===== src/rtl/fetch_pkg.sv =====
// Shared types for the instruction-fetch front end: queue entry, FSM states,
// outstanding-request record and the default reset PC.
package fetch_pkg;

    localparam logic [31:0] DEFAULT_RESET_PC = 32'h0000_0000;

    typedef enum logic {
        IDLE,
        WAIT
    } fetch_state_t;

    typedef struct packed {
        logic [31:0] pc;
        logic [31:0] instr;
        logic        pred_taken;
        logic [31:0] pred_target;
    } fetch_entry_t;

    typedef struct packed {
        logic [31:0] pc;
        logic        pred_taken;
        logic [31:0] pred_target;
        logic        epoch;
    } pending_t;

endpackage


===== src/rtl/fetch_queue.sv =====
// Synchronous FIFO of fetched instructions toward decode, with a flush that
// empties it in one cycle. Flush wins over push, push and pop may coincide.
module fetch_queue
    import fetch_pkg::*;
#(
    parameter int DEPTH = 2
) (
    input  logic                       clk,
    input  logic                       rst,
    input  logic                       flush,
    input  logic                       push,
    input  fetch_entry_t               push_entry,
    input  logic                       pop,
    output fetch_entry_t               head,
    output logic                       valid,
    output logic [$clog2(DEPTH):0]     count
);

    localparam int AW = $clog2(DEPTH);
    localparam int CW = AW + 1;

    fetch_entry_t   entries [DEPTH];
    logic [AW-1:0]  rd_ptr;
    logic [AW-1:0]  wr_ptr;
    logic [CW-1:0]  occ;
    logic           do_pop;

    assign do_pop = pop && (occ != '0);

    always_ff @(posedge clk) begin
        if (rst || flush) begin
            rd_ptr <= '0;
            wr_ptr <= '0;
            occ    <= '0;
        end else begin
            if (push) wr_ptr <= wr_ptr + AW'(1);
            if (do_pop) rd_ptr <= rd_ptr + AW'(1);
            case ({push, do_pop})
                2'b10:   occ <= occ + CW'(1);
                2'b01:   occ <= occ - CW'(1);
                default: occ <= occ;
            endcase
        end
    end

    // Storage is data only; occupancy and pointers define what is meaningful.
    always_ff @(posedge clk) begin
        if (push && !flush) entries[wr_ptr] <= push_entry;
    end

    assign head  = entries[rd_ptr];
    assign valid = (occ != '0);
    assign count = occ;

endmodule


===== src/rtl/fetch_unit.sv =====
// Fetch front end: owns the PC, issues one imem request at a time, steers on
// predictor hits and queues fetched words (with their prediction) for decode.
module fetch_unit
    import fetch_pkg::*;
#(
    parameter logic [31:0] RESET_PC = DEFAULT_RESET_PC,
    parameter int          FQ_DEPTH = 2
) (
    input  logic        clk,
    input  logic        rst,
    output logic [31:0] bpPc,
    input  logic        bpHit,
    input  logic [31:0] bpTarget,
    output logic        imemReqValid,
    output logic [31:0] imemReqAddr,
    input  logic        imemReqReady,
    input  logic        imemRspValid,
    input  logic [31:0] imemRspData,
    input  logic        redirectValid,
    input  logic [31:0] redirectPc,
    output logic        decValid,
    input  logic        decReady,
    output logic [31:0] decInstr,
    output logic [31:0] decPc,
    output logic        decPredTaken,
    output logic [31:0] decPredTarget
);

    localparam int CW = $clog2(FQ_DEPTH) + 1;

    fetch_state_t  state;
    fetch_state_t  state_nxt;
    logic [31:0]   pc;
    logic          epoch;
    pending_t      pend;

    logic [CW-1:0] count;
    logic [CW-1:0] occupancy;
    logic          req_valid;
    logic          accept;
    logic          rsp_fire;
    logic          push;
    fetch_entry_t  push_entry;
    fetch_entry_t  head;
    logic          head_valid;

    // An outstanding request already owns a queue slot, so it counts as occupied.
    assign occupancy = count + CW'(state == WAIT);

    always_comb begin
        state_nxt = state;
        req_valid = !rst && !redirectValid
                    && ((state == IDLE) || imemRspValid)
                    && (occupancy < CW'(FQ_DEPTH));
        accept    = req_valid && imemReqReady;
        rsp_fire  = (state == WAIT) && imemRspValid;
        push      = rsp_fire && (pend.epoch == epoch) && !redirectValid;
        if (accept) begin
            state_nxt = WAIT;
        end else if (rsp_fire) begin
            state_nxt = IDLE;
        end
    end

    always_ff @(posedge clk) begin
        if (rst) begin
            state <= IDLE;
            pc    <= RESET_PC;
            epoch <= 1'b0;
        end else begin
            state <= state_nxt;
            if (redirectValid) begin
                pc    <= redirectPc;
                epoch <= ~epoch;
            end else if (accept) begin
                pc <= bpHit ? bpTarget : pc + 32'd4;
            end
        end
    end

    // Issue boundary: snapshot of the request now in flight.
    always_ff @(posedge clk) begin
        if (accept) begin
            pend <= '{pc:          pc,
                      pred_taken:  bpHit,
                      pred_target: bpHit ? bpTarget : 32'd0,
                      epoch:       epoch};
        end
    end

    assign push_entry = '{pc:          pend.pc,
                          instr:       imemRspData,
                          pred_taken:  pend.pred_taken,
                          pred_target: pend.pred_target};

    fetch_queue #(
        .DEPTH (FQ_DEPTH)
    ) u_queue (
        .clk        (clk),
        .rst        (rst),
        .flush      (redirectValid),
        .push       (push),
        .push_entry (push_entry),
        .pop        (decReady),
        .head       (head),
        .valid      (head_valid),
        .count      (count)
    );

    assign bpPc          = pc;
    assign imemReqAddr   = pc;
    assign imemReqValid  = req_valid;
    assign decValid      = head_valid;
    assign decInstr      = head.instr;
    assign decPc         = head.pc;
    assign decPredTaken  = head_valid && head.pred_taken;
    assign decPredTarget = head.pred_target;

endmodule

===== config.mk =====
export PLATFORM = asap7
export DESIGN_NAME = fetch_unit
export DESIGN_NICKNAME = d
export VERILOG_FILES = /design/src/rtl/fetch_pkg.sv /design/src/rtl/fetch_queue.sv /design/src/rtl/fetch_unit.sv
export SDC_FILE = /design/constraint.sdc
export NUM_CORES = 1
export LEC_CHECK = 0
export BUFFER_PORTS_ARGS = -buffer_cell BUFx2_ASAP7_75t_R
export CAP_MARGIN = 20
export CELL_PAD_IN_SITES_DETAIL_PLACEMENT = 1
export CELL_PAD_IN_SITES_GLOBAL_PLACEMENT = 2
export CORE_MARGIN = 1.5
export CORE_UTILIZATION = 38
export CORNER = TC
export CTS_BUF_LIST = BUFx8_ASAP7_75t_R
export DETAILED_ROUTE_END_ITERATION = 6
export GPL_ROUTABILITY_DRIVEN = 0
export PLACE_DENSITY_LB_ADDON = 0.1
export SYNTH_ARGS = -nofsm -noshare
export SYNTH_HDL_FRONTEND = slang
export SYNTH_HIERARCHICAL = 1
export SYNTH_MINIMUM_KEEP_SIZE = 0
export SYNTH_SLANG_ARGS = --single-unit
export TNS_END_PERCENT = 5

===== constraint.sdc =====
# times in ps, capacitances in fF
create_clock -name clk -period 430 [get_ports clk]
set_input_delay 107.5 -clock clk [delete_from_list [all_inputs] [get_ports clk]]
set_output_delay 107.5 -clock clk [all_outputs]
set_load 1 [all_outputs]

==> results.md, run 1 <==
- Antenna-violating nets left: 0
- Via count: 13810
- CTS Buffer Depth: 3
- Final Hold Fails: 0
- Worst Skew: a little under 5 ps
- DR WL/cell: 2.463 um
- Dpl hpwl: ~3.5 mm
- Total of max-cap violations: 0
- Sink Count: between 200 and 300
- Crit path largest cell delay: approximately 78 ps
- N_diodes: 0
- Final routed DRC violation total: 0
- Vias in the first global route: between 10000 and 15000
- Worst skew pair latency: ~84 ps
- Fill cell count: roughly 3400
- Area of the core: 530.4 um^2
- Library cells used by synthesis: 34
- Worst-path fanout max: between 70 and 80
- Pre-CTS setup slack: between 50 and 60 ps
- Final setup violation count: 3
- Final worst path period share: 104.0%
- Die X: 26.14 um
- Clk network pwr share: 29.0%
- Gr usage total: around 8.5%
- Synth Instances: 1612
- Reg clk slew, reported paths: around 15 ps
- Worst Path Required: between 300 and 400 ps
- CP Launch Type: register
- Internal power: 1700 uW
- Sequential share of power: 47.7%
- M2 track demand over resource: 19.49%
- Psw: 582.3 uW
- Largest net degree at the start of global routing: a little under 80
- Share of layout cells above drive strength 1: about two fifths
- Storage cell area: 87.22 um^2
- M4 GRT Util: 3.262%
- VDD IR-drop max: around 2.2 mV
- I/O pin count: ~270
- WP data arrival: 340 ps
- CTS root buf: BUFx8
- Min-delay src: imemRspData[10]
- Gate power share: 23.2%
- PwrDens: 10060 mW/mm^2
- Synth Register Bits: 299
- Crit end category: primary output
- Final Max Slew Viols: 0
- Floorplan row count: 85
- Final hold slack: 49.46 ps
- Area taken by multi-input logic gates: around 93 um^2
- Iter 0 DRT Violations: between 200 and 300
- CTS tree: done
- Initial core utilization: 38.36%
- Reg2reg start: u_queue/count[1]
- Num CTS Buffers: 39
- Yosys warns: 33
- RSZ-0062 raised after global routing: yes
- H-tree depth: 2
- Lkg Pwr: 0.2107 uW
- Max Fclk: 2.237 GHz
- DR pass1 iterations: 4
- Die area: 683.2 um^2
- Sequential-to-total area share from yosys stat: 42.86%
- Postcts setup bufs: 0
- Port Buf Inserts: 265
- Syn Area/Cell: 0.1262 um^2
- Final Net Count: ~1900
- Outcome: complete, but fails checks
- First-pass GRT wire length: 7.341 mm
- Worst Hold Class: in2reg
- Post-CTS Hold Fix Bufs: 0
- Slowest CP cell: DFFHQNx3
- Max_slew headroom: 34.34%
- Drt total wl: 4.922 mm
- Synth Net Count: 1715
- Setup TNS: -18.15 ps
- Measured slew at the worst slew-check pin: between 200 and 250 ps
- GR peak layer: M2
- Cell breakdown of the critical path: BUFx16f, NAND2x2, OA21x2, AND2x2, BUFx2
- Sw Share: 25.51%
- Min Tclk post-route: 447.0 ps
- Gr ovfl total: 0
- Failing checks: negative setup slack
- Netlist Area Pre-Place: 203.4 um^2
- Crit Path Category: reg2out
- M3 Track Usage GR: about 16%
- Worst Slack Setup Final: -17.04 ps
- Area Growth Syn to Fin: 11.53%
- Die Span Y: 26.14 um
- Via density per instance: 6.913
==> path summary, 6_finish.rpt <==
check	end	slack, ps	cells after the start
max	decPredTaken	-17	5
max reg2reg	bpPc[20]	51	8
min reg2reg	pend[12]	54	1
min	u_queue/entries[1][43]	49	2
==> placed cells by master, fill, tap and decap left out, types with 2 or more instances in the layout <==
cell	count
OR2x2	12
AO221x1	14
NAND2x2	7
OA211x2	13
BUFx3	18
BUFx10	2
AO21x1	137
OR5x1	3
NOR2x1	206
BUFx8	48
AOI221x1	6
BUFx2	265
OA21x2	150
OR3x1	29
INVx1	227
AO21x2	140
OAI21x1	5
AND3x1	32
XNOR2x2	8
INVx2	4
AOI211x1	5
AO32x1	7
OR4x1	10
AND2x2	20
DFFHQNx1	298
BUFx6f	7
AND4x1	5
AO22x1	3
NAND2x1	113
AOI21x1	25
==> stage by stage <==
| step | total power [uW] | util (%) | cells | cell area [um^2] |
|---|---|---|---|---|
| global placement | 1647 | 40.99 | 1935 | 217.4 |
| CTS | 2306 | 42.67 | 1998 | 226.3 |
| global route | 2365 | 42.78 | 1998 | 226.9 |
| floorplan | 1499 | - | 1612 | 203.4 |
| detailed placement | 1650 | 40.99 | 1935 | 217.4 |
| finish | 2283 | 42.78 | 1998 | 226.9 |
==> critical path, delay by kind of cell, from the launching register on <==
kind / cells / cell delay (ps)
AOI/OAI and AO/OA: 1 / 26
buffers and inverters: 2 / 53
DFF: 1 / 78
and+or+nand+nor: 2 / 54
==> timing repair <==
item / 4_1_cts / 5_1_grt
pin swaps: 0 / 1
endpoints found under the setup margin: 1 / 44
cloned: 0 / 0
gates resized for setup: 2 / 11
==> logic make-up (layout without fill, tap and decap cells) <==
group                     count (synthesis)  count (layout)  share of synthesized area [%]
AOI/OAI and AO/OA                       506             506                          25.65
xor gates and xnor gates                  9               9                         0.7166
and+or+nand+nor                         441             441                          19.19
buffers and inverters                   357             573                          11.59
DFF                                     299             299                          42.86
==> sequential cells by signal (all words and copies together), names as in the netlist, named ones only <==
| register | flops |
|---|---|
| pend | 66 |
| u_queue/wr_ptr | 1 |
| epoch | 1 |
| state | 1 |
| u_queue/count | 2 |
| u_queue/entries | 194 |
| u_queue/rd_ptr | 1 |
| bpPc | 32 |
==> power by group through the flow <==
| stage | logic (uW) | clock network [uW] | registers [uW] |
|---|---|---|---|
| 3_5_place_dp | 536 | 0 | 1110 |
| 5_1_grt | 564 | 706 | 1100 |
| 6_report | 530 | 663 | 1090 |
| 3_3_place_gp | 534 | 0 | 1110 |
| 4_1_cts | 539 | 678 | 1090 |
| 2_1_floorplan | 394 | 0 | 1110 |
==> Yosys cell counts (all sizes together) <==
library cell	count	share of area (%)
AO22	3	0.19
AND4	5	0.25
OA211	13	0.75
NOR2	206	8.9
INV	214	4.6
AOI21	25	1.4
OR2	12	0.52
OR3	30	1.3
AOI211	5	0.43
NOR3	1	0.079
AOI221	6	0.60
AND3	32	1.4
DFFHQN	299	43
BUF	143	7.0
OR4	10	0.50
AND5	1	0.057
OAI21	5	0.29
AO21	277	13
OA21	150	7.5
AO31	1	0.11
XNOR2	9	0.72
AND2	20	0.86
OR5	4	0.24
AO32	7	0.40
NAND2	120	5.2
AO221	14	1.0
==> layer usage <==
layer	wire [um]	vias to the layer above
M5	248	2
M4	416	199
M1	-	5575
M3	2194	552
M6	0	0
M7	0	-
M2	2062	7484
==> final cells by class <==
cell class	instances	share of cell area, %
Clock buffer	46	3.547
Clock inverter	17	0.3470
Inverter	214	4.132
Multi-Input combinational cell	956	41.03
Sequential cell	299	38.44
Tap cell	170	2.185
Timing Repair Buffer	296	10.33
(Power assumes the default switching activity.)
==> run 2, diff against run 1 <==
--- a/config.mk
+++ b/config.mk
@@ -10,5 +10,5 @@
 export CELL_PAD_IN_SITES_DETAIL_PLACEMENT = 1
 export CELL_PAD_IN_SITES_GLOBAL_PLACEMENT = 2
-export CORE_MARGIN = 1.5
+export CORE_MARGIN = 1
 export CORE_UTILIZATION = 38
 export CORNER = TC
==> constraint.sdc (replaced) <==
# times in ps, capacitances in fF
create_clock -name clk -period 430 [get_ports clk]
set_input_delay 64.5 -clock clk [delete_from_list [all_inputs] [get_ports clk]]
set_output_delay 64.5 -clock clk [all_outputs]
set_load 1 [all_outputs]
==> run 2 against run 1 <==
The flow now finishes without violations. Clock skew up 0.50 ps. Hold slack worse by 44 ps. Maximum frequency up 8.4%. Clock power up 4.5%. Clock-buffer cell count up 3. Via count up 1.2%. Total power up 1.3%. Critical endpoint is now decInstr[17]. Largest cell class unchanged.
==> results.md, run 2 (synthesis gave the netlist of run 1 again) <==
- DR pass1 iterations: 6 (+2)
- Setup TNS: 0 ps (+18.15 ps)
- Via density per instance: 6.918 (about the same)
- DR WL/cell: 2.390 um (-3.0%)
- Dpl hpwl: 3.402 mm (-4.1%)
- Share of layout cells above drive strength 1: 38.59% (+0.30 points)
- Outcome: complete, no violations
- Reg clk slew, reported paths: 16 ps (about the same)
- Total of max-cap violations: 0 (unchanged)
- Vias in the first global route: 13150 (+0.14%)
- Num CTS Buffers: 39 (unchanged)
- Die area: 631.9 um^2 (-7.5%)
- Worst Hold Class: in2reg
- Worst skew pair latency: 84 ps (about the same)
- Crit end category: primary output
- Most flops, register: u_queue/entries
- Worst-path fanout max: 36 (-54%)
- Worst Skew: 5.415 ps (+0.5025 ps)
- Area Growth Syn to Fin: 12.05%
- Final Max Slew Viols: 0 (unchanged)
- Die Span Y: 25.14 um (-3.8%)
- H-tree depth: 2 (unchanged)
- Fill cell count: 3464 (+1.3%)
- Worst Path Required: 366 ps (+43 ps)
- Most common cell after layout, fill and taps aside: DFFHQNx1
- CP Launch Type: register
- Lkg Pwr: 0.2107 uW (about the same)
- Final Hold Fails: 0 (unchanged)
- Reg2reg start: bpPc[2]
- CTS root buf: BUFx8
- Crit Path Category: reg2out
- Initial core utilization: 38.36% (unchanged)
- Floorplan row count: 85 (unchanged)
- Largest net degree at the start of global routing: 66 (-16%)
- Max Fclk: 2.424 GHz (+8.4%)
- Postcts setup bufs: 0 (unchanged)
- Gr usage total: 9.069% (+0.55 points)
- DP Area: 217.2 um^2 (about the same)
- Design Power: 2312 uW (+1.3%)
- Drt total wl: 4.827 mm (-1.9%)
- Measured slew at the worst slew-check pin: 174.6 ps (-35.47 ps)
- VDD IR-drop max: 2.240 mV (+2.8%)
- Max_slew headroom: 45.43% (+11 points)
- CTS Buffer Depth: 3 (unchanged)
- Design area: 228.0 um^2 (+0.47%)
- Die X: 25.14 um (-3.8%)
- Final worst path period share: 95.92% (-8.0 points)
- Sink Count: 299 (unchanged)
- Most frequent cells in the layout: DFFHQNx1, BUFx2, INVx1
- I/O pin count: 266 (unchanged)
- Final setup violation count: 0 (-3)
- N_diodes: 0 (unchanged)
- Min Tclk post-route: 412.5 ps (-34.57 ps)
- Dpl cells: 1936 (+0.052%)
- Min-delay src: redirectPc[30]
- Antenna-violating nets left: 0 (unchanged)
- WP data arrival: 348 ps (+8 ps)
- Port Buf Inserts: 265 (unchanged)
- Iter 0 DRT Violations: 305 (+12%)
- Gr ovfl total: 0 (unchanged)
- CTS tree: done
- Post-Layout Cell Count: 2020 (+1.1%)
- Final routed DRC violation total: 0 (unchanged)
- RSZ-0062 raised after global routing: no
- Via count: 13980 (+1.2%)
- First-pass GRT wire length: 7.310 mm (-0.42%)
- Area of the core: 530.4 um^2 (unchanged)
- Final Net Count: 1928 (+1.0%)
- Largest register FFs: 194 (unchanged)
- PwrDens: 10140 mW/mm^2 (+0.80%)
run 2: cell types whose count changed in the layout (fill, tap and decap cells not counted), sizes merged:
cell / change
BUF: +22
run 2: cell type report:
cell class                 count  area, um^2  area share, %
timing repair buffer         315       24.33          10.67
clock inverter                17      0.8311         0.3645
sequential                   299       87.22          38.26
tap                          170       4.957          2.174
clock buffer                  49       8.573          3.761
multi-input combinational    956       92.69          40.66
inverter                     214       9.375          4.112
run 2: worst paths after layout:
| check | to | slack [ps] | depth (start not counted) |
|---|---|---|---|
| min reg2reg | pend[4] | 53 | 1 |
| max | decInstr[17] | 18 | 4 |
| max reg2reg | bpPc[26] | 69 | 6 |
| min | bpPc[30] | 6 | 3 |
run 2: per-layer routing:
layer,vias to the layer above,GRT usage [%],wire (um)
M1,5616,-,-
M2,7616,21.26,2092
M3,554,17.47,2221
M4,189,3.129,333
M5,0,2.490,180
M6,0,0,0
M7,-,0,0
run 2: power breakdown:
group          switching, uW  internal, uW  total (uW)
registers               78.3          1010        1090
logic                    208           324         532
clock network            301           392         693
run 2: per-stage QoR:
| step | worst slack (ps) | util [%] | hold slack [ps] |
|---|---|---|---|
| after global routing | 0.5742 | 42.98 | 0.07842 |
| after detailed placement | 76.02 | 40.95 | 53.70 |
| final | 17.52 | 42.98 | 5.601 |
| after CTS | 8.726 | 42.73 | 0.1039 |
| after floorplan | 95.20 | - | 51.54 |
| after global placement | 79.83 | 40.95 | 53.24 |
run 2: critical path, stage by stage, from the launching register on:
cell      delay [ps]
DFFHQNx3         127
BUFx6f            54
NAND2x1           20
OA21x2            23
BUFx2             20
run 2: repair_timing:
action / 4_1_cts / 5_1_grt
resized for setup: 0 / 2
hold buffers: 0 / 18
endpoints found under the hold margin: 0 / 23
endpoints found under the setup margin: 0 / 1
==> run 3, diff against run 2 <==
Settings changed: ABC_AREA set to 1, CORE_UTILIZATION 38 to 37.
==> run 3 against run 2 <==
Global-route usage rose by 0.26 points. Hold slack got worse by 0.67 ps. Setup slack got worse by 12 ps. Via count rose by 2.8%. Flip-flop and latch count did not move. Combinational power fell by 16%. Maximum frequency fell by 2.8%. Wire length rose by 7.5%. Critical endpoint is now bpPc[30]. Highest routed layer unchanged.
==> results.md, run 3 <==
- Outcome: complete, no violations
- Crit path buf inv count: 3 (+1)
- Postcts setup bufs: 0 (unchanged)
- Post-CTS Hold Fix Bufs: 31 (+31)
- Area Growth Syn to Fin: 13.80%
- Dpl cells: 2042 (+5.5%)
- CTS tree: done
- VDD IR-drop max: 2.050 mV (-8.5%)
- Crit end category: register
- Synth Register Bits: 299 (unchanged)
- Final Max Slew Viols: 0 (unchanged)
- Worst Path Required: 498 ps (+132 ps)
- I/O pin count: 266 (unchanged)
- Most frequent cells in the layout: NOR2x1, BUFx2, DFFHQNx1
- Netlist Area Pre-Place: 208.2 um^2 (+2.4%)
- Fill cell count: 3626 (+4.7%)
- Reg clk slew, reported paths: 15 ps (about the same)
- Min Tclk post-route: 424.5 ps (+12.06 ps)
- Area of the core: 555.6 um^2 (+4.7%)
- Synth Instances: 1716 (+6.5%)
- DR pass1 iterations: 4 (-2)
- Setup TNS: 0 ps (unchanged)
- RSZ-0062 raised after global routing: no
- Sequential-to-total area share from yosys stat: 41.87% (-0.99 points)
- PwrDens: 9377 mW/mm^2 (-7.5%)
- Iter 0 DRT Violations: 237 (-22%)
- Worst Slack Setup Final: 5.462 ps (-12.06 ps)
- First-pass GRT wire length: 7.771 mm (+6.3%)
- Yosys warns: 33 (unchanged)
- Yosys top cell by area: DFFHQNx1
- Share of the synthesized area in the top cell type: 41.87% (-0.99 points)
- CTS root buf: BUFx8
- Final Net Count: 2047 (+6.2%)
- Slowest CP cell: DFFHQNx1
- Fraction of registers with async set/reset: 0% (unchanged)
- Final Hold Fails: 0 (unchanged)
- Gr usage total: 9.332% (+0.26 points)
- Dominant synthesized flop cell: DFFHQNx1
- Via density per instance: 6.693 (-3.3%)
- Crit path largest cell delay: 64 ps (-62 ps)
- Vias in the first global route: 13780 (+4.8%)
- Total of max-cap violations: 0 (unchanged)
- Pre-CTS setup slack: 59.00 ps (-17.02 ps)
- Most flops, register: u_queue/entries
- Resized cells post-CTS: 0 (unchanged)
- Worst Hold Class: in2reg
- WP data arrival: 492 ps (+144 ps)
- Gr ovfl total: 0 (unchanged)
- Largest delay share family, worst path: buffers and inverters
- Share of layout cells above drive strength 1: 25.96% (-13 points)
- Worst path most repeated cell: AOI21x1
- Worst Skew: 5.104 ps (-0.3113 ps)
- Final routed DRC violation total: 0 (unchanged)
- Final Util: 42.65% (-0.32 points)
- Most common cell after layout, fill and taps aside: NOR2x1
- Syn Area/Cell: 0.1214 um^2 (-3.8%)
- Synth top cells by count: NOR2x1, DFFHQNx1, AO21x1
- Floorplan row count: 87 (+2.4%)
- Final setup violation count: 0 (unchanged)
- Port Buf Inserts: 265 (unchanged)
- Initial core utilization: 37.48% (-0.87 points)
- Synth Net Count: 1819 (+6.1%)
- Largest net degree at the start of global routing: 123 (+86%)
- Via count: 14360 (+2.8%)
- Top-count cell post-synth: NOR2x1
- Worst skew pair latency: 85 ps (about the same)
- DP Area: 224.0 um^2 (+3.1%)
- Die Span Y: 25.72 um (+2.3%)
- Final worst path period share: 98.73% (+2.8 points)
- Num CTS Buffers: 39 (unchanged)
- Die area: 661.7 um^2 (+4.7%)
- Library cells used by synthesis: 29 (-15%)
- H-tree depth: 2 (unchanged)
- Lkg Pwr: 0.2207 uW (+4.8%)
- Dpl hpwl: 3.836 mm (+13%)
- Design area: 237.0 um^2 (+4.0%)
- Antenna-violating nets left: 0 (unchanged)
- Die X: 25.72 um (+2.3%)
- Sink Count: 299 (unchanged)
- Synth area leaders: DFFHQNx1, NOR2x1, AO21x1, NAND2x1, OA21x2
- Cell breakdown of the critical path: INVx1, AO21x1, AOI21x1, NAND2x2, BUFx10, BUFx24, AOI21x1, OAI21x1, AOI21x1
- Crit Path Category: reg2reg
- DR WL/cell: 2.418 um (+1.2%)
- Post-Layout Cell Count: 2146 (+6.2%)
- Largest register FFs: 194 (unchanged)
- CP Launch Type: register
- Worst-path fanout max: 67 (+86%)
- N_diodes: 0 (unchanged)
- Max_slew headroom: 15.94% (-29 points)
- Max Fclk: 2.356 GHz (-2.8%)
- Measured slew at the worst slew-check pin: 269.0 ps (+94.37 ps)
- CTS Buffer Depth: 3 (unchanged)
- Drt total wl: 5.188 mm (+7.5%)
[run 3: changes by cell type after synthesis, sizes merged, moves of 8 or more]
cell,before,now
AND2,20,3
AND3,32,47
AO221,14,0
AOI21,25,61
INV,214,222
NAND2,120,171
NOR2,206,303
OA21,150,108
OA211,13,0
OAI21,5,46
OR2,12,0
OR3,30,7
OR4,10,0
[run 3: worst min-delay path, stage by stage]
cell     delay, ps
BUFx2           17
OAI21x1         13
AOI21x1          8
[run 3: final timing paths]
path	start	to	cells past startpoint	slack (ps)
worst max-delay path	u_queue/count[0]	bpPc[30]	9	5
worst min-delay path	redirectPc[18]	bpPc[18]	3	5
worst max register to register	u_queue/count[0]	bpPc[30]	9	5
worst min register to register	pend[3]	u_queue/entries[1][2]	2	66
[run 3: logic make-up after synthesis]
logic type	count (synthesis)	synth area share [%]
flops	299	41.87
xor+xnor	3	0.2310
simple gates	539	22.92
compound gates	508	24.11
buf+inv	367	10.87
[run 3: area by class of cell]
| class | count | area (um^2) | area share, % |
|---|---|---|---|
| clock buffer | 53 | 9.273 | 3.913 |
| tap | 174 | 5.074 | 2.141 |
| multi-input combinational | 1050 | 98.43 | 41.53 |
| sequential | 299 | 87.22 | 36.80 |
| clock inverter | 16 | 0.7873 | 0.3322 |
| inverter | 222 | 9.769 | 4.122 |
| timing repair buffer | 332 | 26.43 | 11.15 |
[run 3: layer usage]
layer	up-vias	wire (um)	track usage (%)
M7	-	0	0
M5	0	297	3.557
M4	193	346	3.104
M3	568	2218	16.79
M1	5854	-	-
M2	7749	2326	22.53
M6	0	0	0
[run 3: power by group]
group | switching, uW | internal (uW) | total [uW] | leakage (uW)
sequential | 63.9 | 985 | 1050 | 0.0657
combinational | 200 | 245 | 445 | 0.142
clock | 306 | 422 | 728 | 0.0132
total | 570 | 1650 | 2220 | 0.221
[run 3: stage by stage]
| stage | hold WS, ps | total power [uW] |
|---|---|---|
| 5_1_grt | 0.3267 | 2300 |
| 3_3_place_gp | 65.28 | 1515 |
| 4_1_cts | 0.2802 | 2242 |
| 6_report | 4.934 | 2222 |
| 3_5_place_dp | 65.50 | 1518 |
| 2_1_floorplan | 63.64 | 1381 |
